<file path="src/rtl/serial_bit_feeder_if.sv">
// Load-side valid/ready handshake of the serial bit feeder.
// The producer side is the master and the feeder side is the slave.
interface serial_bit_feeder_if #(
  parameter int WIDTH = 8
);
  logic [WIDTH-1:0] par_in;
  logic             load_valid;
  logic             load_ready;

  modport master (output par_in, output load_valid, input load_ready);
  modport slave  (input par_in, input load_valid, output load_ready);
endinterface

</file>
<file path="src/rtl/serial_bit_feeder.sv">
// Parallel-to-serial feeder: WIDTH-bit words in, one bit per clock out, gapless between words.
// Optional `define SER_PARITY_EN appends an even-parity bit after each word.
module serial_bit_feeder #(
  parameter int WIDTH     = 8,
  parameter int MSB_FIRST = 1
) (
  input  logic                 clk,
  input  logic                 rst,
  serial_bit_feeder_if.slave   ld,
  output logic                 d_out,
  output logic                 bit_valid,
  output logic                 last_bit
);

  localparam int             CW       = (WIDTH > 1) ? $clog2(WIDTH) : 1;
  localparam logic [CW-1:0]  CNT_LOAD = CW'(WIDTH - 1);

`ifdef SER_PARITY_EN
  typedef enum logic [1:0] {ST_IDLE = 2'd0, ST_SHIFT = 2'd1, ST_PARITY = 2'd2} state_t;
  localparam logic LAST_ON_LOAD = 1'b0;
`else
  typedef enum logic [1:0] {ST_IDLE = 2'd0, ST_SHIFT = 2'd1} state_t;
  localparam logic LAST_ON_LOAD = (WIDTH == 1);
`endif

  function automatic logic head_bit(input logic [WIDTH-1:0] w);
    return (MSB_FIRST != 0) ? w[WIDTH-1] : w[0];
  endfunction

  function automatic logic [WIDTH-1:0] advance(input logic [WIDTH-1:0] w);
    return (MSB_FIRST != 0) ? (w << 1) : (w >> 1);
  endfunction

  function automatic logic even_parity(input logic [WIDTH-1:0] w);
    return ^w;
  endfunction

  state_t           state_q, state_d;
  logic [WIDTH-1:0] shift_q, shift_d;
  logic [CW-1:0]    cnt_q, cnt_d;
  logic             d_out_q, d_out_d;
  logic             bit_valid_q, bit_valid_d;
  logic             last_bit_q, last_bit_d;
  logic             parity_q, parity_d;
  logic             accept;

  // The shift register holds the not-yet-presented bits already aligned so head_bit() is next.
`ifdef SER_PARITY_EN
  assign ld.load_ready = (state_q == ST_IDLE) | (state_q == ST_PARITY);
`else
  assign ld.load_ready = (state_q == ST_IDLE) | ((state_q == ST_SHIFT) & last_bit_q);
`endif
  assign accept    = ld.load_valid & ld.load_ready;
  assign d_out     = d_out_q;
  assign bit_valid = bit_valid_q;
  assign last_bit  = last_bit_q;

  // Next-state and next-output computation
  always_comb begin
    state_d     = state_q;
    shift_d     = shift_q;
    cnt_d       = cnt_q;
    parity_d    = parity_q;
    d_out_d     = 1'b0;
    bit_valid_d = 1'b0;
    last_bit_d  = 1'b0;
    if (accept) begin
      state_d     = ST_SHIFT;
      d_out_d     = head_bit(ld.par_in);
      shift_d     = advance(ld.par_in);
      cnt_d       = CNT_LOAD;
      parity_d    = even_parity(ld.par_in);
      bit_valid_d = 1'b1;
      last_bit_d  = LAST_ON_LOAD;
    end else begin
      case (state_q)
        ST_SHIFT: begin
          if (cnt_q != {CW{1'b0}}) begin
            d_out_d     = head_bit(shift_q);
            shift_d     = advance(shift_q);
            cnt_d       = cnt_q - CW'(1);
            bit_valid_d = 1'b1;
`ifdef SER_PARITY_EN
            last_bit_d  = 1'b0;
`else
            last_bit_d  = (cnt_q == CW'(1));
`endif
          end else begin
`ifdef SER_PARITY_EN
            state_d     = ST_PARITY;
            d_out_d     = parity_q;
            bit_valid_d = 1'b1;
            last_bit_d  = 1'b1;
`else
            state_d     = ST_IDLE;
`endif
          end
        end
`ifdef SER_PARITY_EN
        ST_PARITY: state_d = ST_IDLE;
`endif
        default:   state_d = ST_IDLE;
      endcase
    end
  end

  // State and output registers
  always_ff @(posedge clk or negedge rst) begin
    if (!rst) begin
      state_q     <= ST_IDLE;
      shift_q     <= {WIDTH{1'b0}};
      cnt_q       <= {CW{1'b0}};
      parity_q    <= 1'b0;
      d_out_q     <= 1'b0;
      bit_valid_q <= 1'b0;
      last_bit_q  <= 1'b0;
    end else begin
      state_q     <= state_d;
      shift_q     <= shift_d;
      cnt_q       <= cnt_d;
      parity_q    <= parity_d;
      d_out_q     <= d_out_d;
      bit_valid_q <= bit_valid_d;
      last_bit_q  <= last_bit_d;
    end
  end

endmodule
</file>
<file path="src/flat_wrapper.sv">
// flat-port wrapper written by rule: the top's interface ports become plain ports
module serial_bit_feeder_flat 
#(
  parameter int WIDTH     = 8,
  parameter int MSB_FIRST = 1
)
  (clk, rst, d_out, bit_valid, last_bit, ld_par_in, ld_load_valid, ld_load_ready);
  serial_bit_feeder_if #(.WIDTH(WIDTH)) ld_i ();
  input  logic clk;
  input  logic rst;
  output logic d_out;
  output logic bit_valid;
  output logic last_bit;
  input wire logic [$bits(ld_i.par_in)-1:0] ld_par_in;
  input wire logic [$bits(ld_i.load_valid)-1:0] ld_load_valid;
  output wire logic [$bits(ld_i.load_ready)-1:0] ld_load_ready;
  assign ld_i.par_in = ld_par_in;
  assign ld_i.load_valid = ld_load_valid;
  assign ld_load_ready = ld_i.load_ready;
  serial_bit_feeder #(.WIDTH(WIDTH), .MSB_FIRST(MSB_FIRST)) u_core (.clk(clk), .rst(rst), .ld(ld_i), .d_out(d_out), .bit_valid(bit_valid), .last_bit(last_bit));
endmodule
</file>
<file path="config.mk">
export PLATFORM = ihp-sg13g2
export DESIGN_NAME = serial_bit_feeder_flat
export DESIGN_NICKNAME = d
export VERILOG_FILES = /design/src/rtl/serial_bit_feeder_if.sv /design/src/rtl/serial_bit_feeder.sv /design/src/flat_wrapper.sv
export SDC_FILE = /design/constraint.sdc
export NUM_CORES = 1
export LEC_CHECK = 0
export BUFFER_PORTS_ARGS = -buffer_cell sg13g2_buf_2
export CORE_AREA = 24 24 87 90
export DETAILED_ROUTE_END_ITERATION = 12
export DIE_AREA = 0 0 111 114
export SETUP_SLACK_MARGIN = 0.02
export SLEW_MARGIN = 30
export SYNTH_ARGS = -nofsm -noshare
export SYNTH_HDL_FRONTEND = slang
export SYNTH_SLANG_ARGS = --single-unit
</file>
<file path="constraint.sdc">
create_clock -name clk -period 1.15 [get_ports clk]
set_clock_uncertainty 0.1 [all_clocks]
set_input_delay 0.115 -clock clk [delete_from_list [all_inputs] [get_ports clk]]
set_output_delay 0.115 -clock clk [all_outputs]
set_load 0.02 [all_outputs]
</file>
==> out/metrics.yaml, run 1 <==
max_stage_delay_ps: 200
cts_tree: "built"
synthTopCellsByCount: "dfrbpq_1 (14), mux2_1 (12), nand2_1 (6)"
crit_arrival_ps: 1000
combPwrFrac_pct: 30.7
drc: 0
hold_path_class: "in2reg"
leakage_uw: 0.162
synth_seq_cells: 14
syn_avg_cell_area_um2: 21.9
multi_input_area_um2: 408
gr-usage-metal3_pct: 3.15
row_count: 16
syn_to_final_growth_pct: 13.2
p_seq_share_pct: 60.5
num-nets-final: 83
place_inst: 67
htree_levels: 1
fp.dieH_um: 114
dp_hpwl_mm: 1.47
synth_comb_area_leader: "multiplexers"
clock.fmax_mhz: 973
min_period_ps: 1030
stdcell_count: 70
final_layout_size_suffix_gt1_share_pct: 30.0
path_common_cell: "mux2_1"
setup_tns_ps: 0
synth_mux_area_share_pct: 19.1
hp-start: "ld_par_in[7]"
grt_pass1_vias: 437
synth_flop_cell: "dfrbpq_1"
status: "finished, final reports clean"
cts.repair.resized: 0
worstPathCellList: "nand2b_2, nand2_1, buf_1, mux2_1, mux2_1"
setup_ws_ps: 122
critical_path.max_fanout: 6
drt-initial-drc-count: 20
clock_sinks: 14
drv_fanout: 0
routedWlPerCell_um: 26.5
core_um2: 3800
cts_buffer_depth: 2
start_util_pct: 29.9
ys_seq_area_share_pct: 60.3
groute.usage.overall_pct: 2.23
worstPathRequired_ps: 1120
swShare_pct: 23.3
drv_cap: 0
pre_cts_ws_ps: 91.3
cts.clk_slew.worst_paths_ps: 80
io_buffers: 14
clk_latency_ps: 170
overflow: 0
endpoint_kind: "register"
postCtsHoldBufs: 0
clockPowerShare_pct: 8.8
drtAntennaViolNets: 0
regArea_um2: 686
ctsRootBufferMaster: "buf_2"
synth_top_area_share_pct: 60.3
top_usage_layer: "Metal2"
grt_start_max_net_pins: 9
postCtsSetupRepairBufs: 0
synth_area_leaders: "dfrbpq_1 (60%), mux2_1 (19%), nand2_1 (3.8%)"
yosysUniqueCellTypes: 15
metal4_usage_pct: 0
gp_congestion: 0.483
taps: 0
fill_cells: 253
period_share_pct: 89.4
drt_first_pass_iters: 4
rsz0062_at_grt: "no"
ir_worst_vdd_mv: 4.56
powerDensity_nw_per_um2: 1300
crit_slowest_cell: "dfrbpq_1"
grtUsagemetal2_pct: 6.17
antenna_found_initial: 0
start_kind: "register"
vias: 387
setup_viol: 0
synth-compound-area-share_pct: 3.99
maxSlewViolCount: 0
slew_headroom_pct: 94.2
diodes: 0
avgViaCountPerCell: 5.53
yosys_warnings: 1
synthMostInstantiatedCell: "dfrbpq_1"
synthesis.nets: 63
synth_cells: 52
die_area_um2: 12700
worst-setup-path-type: "reg2reg"
worst_pin_slew_ps: 144
grt_pass1_wl_mm: 2.84
crit_path_start: "u_core.last_bit"
synth_top_cell_by_area: "dfrbpq_1"
p_int_uw: 1290
hold_viol_final: 0
numCtsBuffers: 3
ios: 15
die_w_um: 111
synth_area_um2: 1140
switching_power_uw: 392
synth-xor-area-share_pct: 0
totalWireLength_mm: 1.85
rr_startpoint: "u_core.last_bit"
synthSimpleGateAreaFrac_pct: 12.6
==> critical path: cells and delay by family (launching register included) <==
| kind | cells | cell delay [ps] |
|---|---|---|
| AND/OR/NAND/NOR | 2 | 160 |
| multiplexers | 2 | 300 |
| buffers and inverters | 1 | 160 |
| flip-flops | 1 | 200 |
==> power groups by stage <==
stage | registers, µW | logic (µW) | clock network [µW]
final | 1020 | 515 | 147
after global routing | 1030 | 574 | 172
after CTS | 1020 | 522 | 154
after detailed placement | 1040 | 517 | 0
after global placement | 1030 | 510 | 0
after floorplan | 1040 | 408 | 0
==> cell usage in the layout (no fill, tap or decap) <==
master / Yosys / layout
dfrbpq_1: 14 / 14
nor2b_1: 1 / 1
nand2b_2: 1 / 1
inv_1: 3 / 3
or2_1: 2 / 1
o21ai_1: 4 / 4
buf_2: 0 / 18
and2_2: 1 / 1
mux2_1: 12 / 12
buf_1: 0 / 2
nand3_1: 1 / 1
nor4_1: 1 / 1
or2_2: 0 / 1
nor3_1: 2 / 2
nand2_1: 6 / 6
nand2b_1: 1 / 1
a21oi_1: 1 / 1
==> logic make-up (layout without fill, tap and decap cells) <==
group,after synthesis,count (layout)
DFF,14,14
and+or+nand+nor,16,16
buffers and inverters,5,23
muxes,12,12
AOI/OAI and AO/OA,5,5
==> area by class of cell <==
| type | count | share of cell area, % |
|---|---|---|
| multi-input combinational | 33 | 31.7 |
| clock buffer | 3 | 2.11 |
| timing repair buffer | 17 | 11.7 |
| sequential | 14 | 53.2 |
| inverter | 3 | 1.27 |
==> registers in the layout, indices dropped and copies added, names as in the netlist <==
name,flops
u_core.shift_q,7
u_core.cnt_q,3
u_core.bit_valid,1
u_core.d_out,1
u_core.last_bit,1
u_core.state_q,1
==> metrics by stage <==
stage | total power [µW] | util, % | hold slack, ps | area, µm²
finish | 1680 | 33.9 | 14.2 | 1290
global route | 1780 | 33.9 | 7.78 | 1290
CTS | 1700 | 33.8 | 6.96 | 1290
detailed placement | 1550 | 33.1 | 187 | 1260
global placement | 1540 | 33.1 | 183 | 1260
floorplan | 1440 | - | 111 | 1140
==> layer usage <==
metal	wire length, µm	share of wire, %
Metal2	1090	59
Metal3	745	40
Metal4	15	0.81
Metal5	0	0
==> path summary, 6_finish.rpt <==
check / endpoint / slack [ps] / depth (start not counted)
min reg2reg: u_core.d_out / 200 / 2
max reg2reg: u_core.shift_q[3] / 120 / 5
max: u_core.shift_q[3] / 120 / 5
max in group asynchronous: u_core.shift_q[7] / 660 / 2
min in group asynchronous: u_core.cnt_q[1] / 70 / 1
min: u_core.d_out / 10 / 3
Note: power is estimated with default switching activity, not from simulation.
==> inputs of run 2 (changes only) <==
--- a/config.mk
+++ b/config.mk
@@ -11,2 +11,3 @@
 export DIE_AREA = 0 0 111 114
+export RECOVER_POWER = 50
 export SETUP_SLACK_MARGIN = 0.02
--- a/constraint.sdc
+++ b/constraint.sdc
@@ -4,2 +4,2 @@
 set_output_delay 0.115 -clock clk [all_outputs]
-set_load 0.02 [all_outputs]
+set_load 0.01 [all_outputs]
==> run 2 against run 1 <==
  * Die area is the same
  * Sequential share of layout area grew 0.30 points
  * Largest cell class unchanged
  * Clock-buffer cell count is the same
  * Largest power group unchanged
  * Combinational power shrank 5.4%
  * Via count grew 1.0%
==> out/metrics.yaml, run 2 (synthesis gave the netlist of run 1 again) <==
cts_tree: "built"
drc: 0
crit_arrival_ps: 1000
ios: 15
htree_levels: 1
setup_ws_ps: 123
hold_path_class: "in2reg"
rrSetupSlack_ps: 120
ctsRootBufferMaster: "buf_2"
die_area_um2: 12700
vias: 391
ir_worst_vdd_mv: 4.55
drv_fanout: 0
final_cell_mix: "buf_2 (14), dfrbpq_1 (14), mux2_1 (12)"
overflow: 0
pre_cts_ws_ps: 91.3
reg.largest.list: "u_core.shift_q: 7 flops, u_core.cnt_q: 3 flops"
rr_worst_depth: 5
num-nets-final: 83
min_to: "u_core.d_out"
worstPathCellList: "nand2b_2, nand2_1, buf_1, mux2_1, mux2_1"
worstPathRequired_ps: 1120
hold_viol_final: 0
clock.fmax_mhz: 974
routedWlPerCell_um: 26.4
clk_latency_ps: 170
totalWireLength_mm: 1.85
final_util_pct: 33.7
fp.dieH_um: 114
syn_to_final_growth_pct: 12.6
groute.usage.overall_pct: 2.23
worst-setup-path-type: "reg2reg"
slew_headroom_pct: 90.5
postCtsSetupRepairBufs: 0
start_util_pct: 29.9
antenna_found_initial: 0
rsz0062_at_grt: "no"
postCtsHoldBufs: 0
maxSlewViolCount: 0
setup_tns_ps: 0
regMostFlops: "u_core.shift_q"
numCtsBuffers: 3
die_w_um: 111
drv_cap: 0
holdPathStages: 3
core_um2: 3800
drt_first_pass_iters: 4
grt_pass1_vias: 437
start_kind: "register"
r2r_end: "u_core.shift_q[3]"
hp-start: "ld_par_in[7]"
cts.clk_slew.worst_paths_ps: 80
cts_buffer_depth: 2
rr_startpoint: "u_core.last_bit"
io_buffers: 14
powerDensity_nw_per_um2: 1290
critical_path.max_fanout: 6
leakage_uw: 0.162
clock_sinks: 14
taps: 0
diodes: 0
crit_slowest_cell: "dfrbpq_1"
gp_congestion: 0.483
dp_hpwl_mm: 1.47
avgViaCountPerCell: 5.59
grt_start_max_net_pins: 9
period_share_pct: 89.3
grt_pass1_wl_mm: 2.84
max_stage_delay_ps: 200
fill_cells: 256
largest_register_ff_count: 7
worst_pin_slew_ps: 237
row_count: 16
final_layout_size_suffix_gt1_share_pct: 24.3
path_common_cell: "mux2_1"
min_period_ps: 1030
drt-initial-drc-count: 26
setup_viol: 0
endpoint_kind: "register"
status: "finished, final reports clean"
drtAntennaViolNets: 0
run 2: changes by cell type in the layout (fill, tap and decap cells not counted):
| cell | before | now |
|---|---|---|
| buf_1 | 2 | 6 |
| buf_2 | 18 | 14 |
run 2: through the flow:
stage | instance area, µm² | hold slack [ps] | power [µW] | cells
floorplan | 1140 | 111 | 1420 | 52
global placement | 1260 | 183 | 1520 | 67
detailed placement | 1260 | 187 | 1530 | 67
CTS | 1290 | 6.96 | 1670 | 70
global route | 1280 | 7.78 | 1750 | 70
finish | 1280 | 14.3 | 1650 | 70
run 2: worst max path at each step:
stage | startpoint | to
after floorplan | u_core.last_bit | u_core.shift_q[3]
after global routing | u_core.last_bit | u_core.shift_q[3]
after detailed placement | u_core.cnt_q[1] | u_core.shift_q[3]
after CTS | u_core.cnt_q[1] | u_core.shift_q[5]
after global placement | u_core.cnt_q[1] | u_core.shift_q[5]
final | u_core.last_bit | u_core.shift_q[3]
run 2: repair_timing:
action | 4_1_cts | 5_1_grt
gates resized for setup | 0 | 1
endpoints found under the setup margin | 0 | 7
hold endpoints to repair | 0 | 0
run 2: metal layers:
layer	global-route usage (%)	vias to the layer above	routed length, µm
Metal4	0	0	15
Metal3	3.15	4	743
Metal2	6.17	164	1090
Metal1	-	223	-
Metal5	0	-	0
run 2: critical path, delay by kind of cell (launching register included):
kind / cells / cell delay, ps
mux: 2 / 300
flops: 1 / 200
buf+inv: 1 / 160
simple gates: 2 / 160
run 2: layout make-up:
type | instances | area, µm² | share of cell area [%]
sequential | 14 | 686 | 53.5
timing repair buffer | 17 | 143 | 11.2
multi-input combinational | 33 | 408 | 31.9
inverter | 3 | 16.3 | 1.27
clock buffer | 3 | 27.2 | 2.12
run 2: report_power, final:
| part | internal (µW) | switching (µW) |
|---|---|---|
| logic | 286 | 201 |
| registers | 940 | 74.5 |
| clock network | 52.7 | 94.7 |
==> inputs of run 3 (changes only) <==
Clock period 1.15 ns to 1.16 ns, I/O delays scaled along.
==> run 3 against run 2 <==
  * Combinational power rose by 1%
  * Routed wire length rose by 1.5%
  * Register-to-register slack barely moved
  * Cell area rose by 1.3%
  * Setup slack got worse by 4.0 ps
  * Sequential power barely moved
  * Critical path type unchanged
  * Critical endpoint is now u_core.shift_q[6]
  * Highest routed layer is now Metal3
==> out/metrics.yaml, run 3 (synthesis gave the netlist of run 1 again) <==
grt_pass1_vias: 405
vias: 393
dp_hpwl_mm: 1.51
status: "finished, final reports clean"
final_cell_mix: "buf_2 (14), dfrbpq_1 (14), mux2_1 (12)"
antenna_found_initial: 0
min_period_ps: 1040
core_um2: 3800
crit_arrival_ps: 1000
ctsRootBufferMaster: "buf_2"
cp_top_family: "simple AND/OR/NAND/NOR gates"
drc: 0
ios: 15
worst-setup-path-type: "reg2reg"
crit_path_start: "u_core.cnt_q[1]"
worst_pin_slew_ps: 232
htree_levels: 1
ir_worst_vdd_mv: 6.45
grt_pass1_wl_mm: 2.87
routedWlPerCell_um: 26.4
crit_buf_inv: 0
drtAntennaViolNets: 0
maxSlewViolCount: 0
setup_viol: 0
row_count: 16
fp.dieH_um: 114
worstPathRequired_ps: 1120
regMostFlops: "u_core.shift_q"
diodes: 0
powerDensity_nw_per_um2: 1270
rr_worst_depth: 4
cts_tree: "built"
slew_headroom_pct: 90.7
start_kind: "register"
start_util_pct: 29.9
max_stage_delay_ps: 250
num-nets-final: 84
io_buffers: 14
totalWireLength_mm: 1.88
groute.usage.overall_pct: 2.27
fill_cells: 262
overflow: 0
metal3WireLength_um: 767
path_depth: 4
rr_startpoint: "u_core.cnt_q[1]"
wl_metal2_mm: 1.11
clk_latency_ps: 170
final_util_pct: 34.1
holdPathStages: 3
drv_cap: 0
top_layer_used: "Metal3"
whs_ps: 20.9
gp_congestion: 0.483
setup_tns_ps: 0
hold_path_class: "in2reg"
rsz0062_at_grt: "no"
die_area_um2: 12700
hold_viol_final: 0
leakage_uw: 0.160
endpoint_kind: "register"
critical_path.max_fanout: 8
cts.clk_slew.worst_paths_ps: 70
hp-start: "ld_par_in[7]"
period_share_pct: 89.8
grt_start_max_net_pins: 9
clock.fmax_mhz: 960
postCtsSetupRepairBufs: 0
metal4WireLength_um: 0
numCtsBuffers: 3
final_layout_size_suffix_gt1_share_pct: 23.9
reg.largest.list: "u_core.shift_q: 7 flops, u_core.cnt_q: 3 flops"
cts_buffer_depth: 2
die_w_um: 111
largest_register_ff_count: 7
syn_to_final_growth_pct: 14.0
crit_slowest_cell: "dfrbpq_1"
avgViaCountPerCell: 5.54
worstPathCellList: "nor3_1, nor2b_1, or2_2, mux2_1"
taps: 0
drt-initial-drc-count: 34
drv_fanout: 0
drt_first_pass_iters: 4
clock_sinks: 14
-- run 3: repair_timing --
item / in CTS / in global routing
hold endpoints to repair: 0 / 1
gates resized for setup: 0 / 1
setup endpoints to repair: 0 / 6
hold buffers: 0 / 1
-- run 3: report_power, final --
group	total (µW)	internal [µW]	switching [µW]
Sequential	1010	933	79.1
Clock	141	52.0	88.5
Combinational	493	285	208
-- run 3: per-stage QoR --
| step | total power, µW | area (µm²) | cells | setup slack (ps) |
|---|---|---|---|---|
| finish | 1650 | 1300 | 71 | 119 |
| detailed placement | 1530 | 1260 | 67 | 87.2 |
| CTS | 1660 | 1290 | 70 | 58.7 |
| floorplan | 1410 | 1140 | 52 | 176 |
| global placement | 1500 | 1260 | 67 | 141 |
| global route | 1750 | 1300 | 71 | 39.8 |
-- run 3: routing by layer --
metal,GRT usage [%],vias to the layer above
Metal5,0,-
Metal4,0,0
Metal3,3.30,0
Metal2,6.17,167
Metal1,-,226
-- run 3: worst register-to-register path: stages, from the launching register on --
cell      delay, ps
dfrbpq_1        250
nor3_1           70
nor2b_1         140
or2_2           190
mux2_1          180
-- run 3: final timing paths --
kind | endpoint | slack (ps)
setup / recovery | u_core.shift_q[6] | 120
hold / removal | u_core.d_out | 20
setup reg to reg | u_core.shift_q[6] | 120
hold reg to reg | u_core.d_out | 200
max in group asynchronous | u_core.d_out | 520
min in group asynchronous | u_core.cnt_q[1] | 140
-- run 3: area by class of cell --
type	instances	area (µm²)	area share, %
clock buffer	3	27.2	2.10
inverter	3	16.3	1.26
multi-input combinational	33	408	31.5
sequential	14	686	52.9
timing repair buffer	18	160	12.3
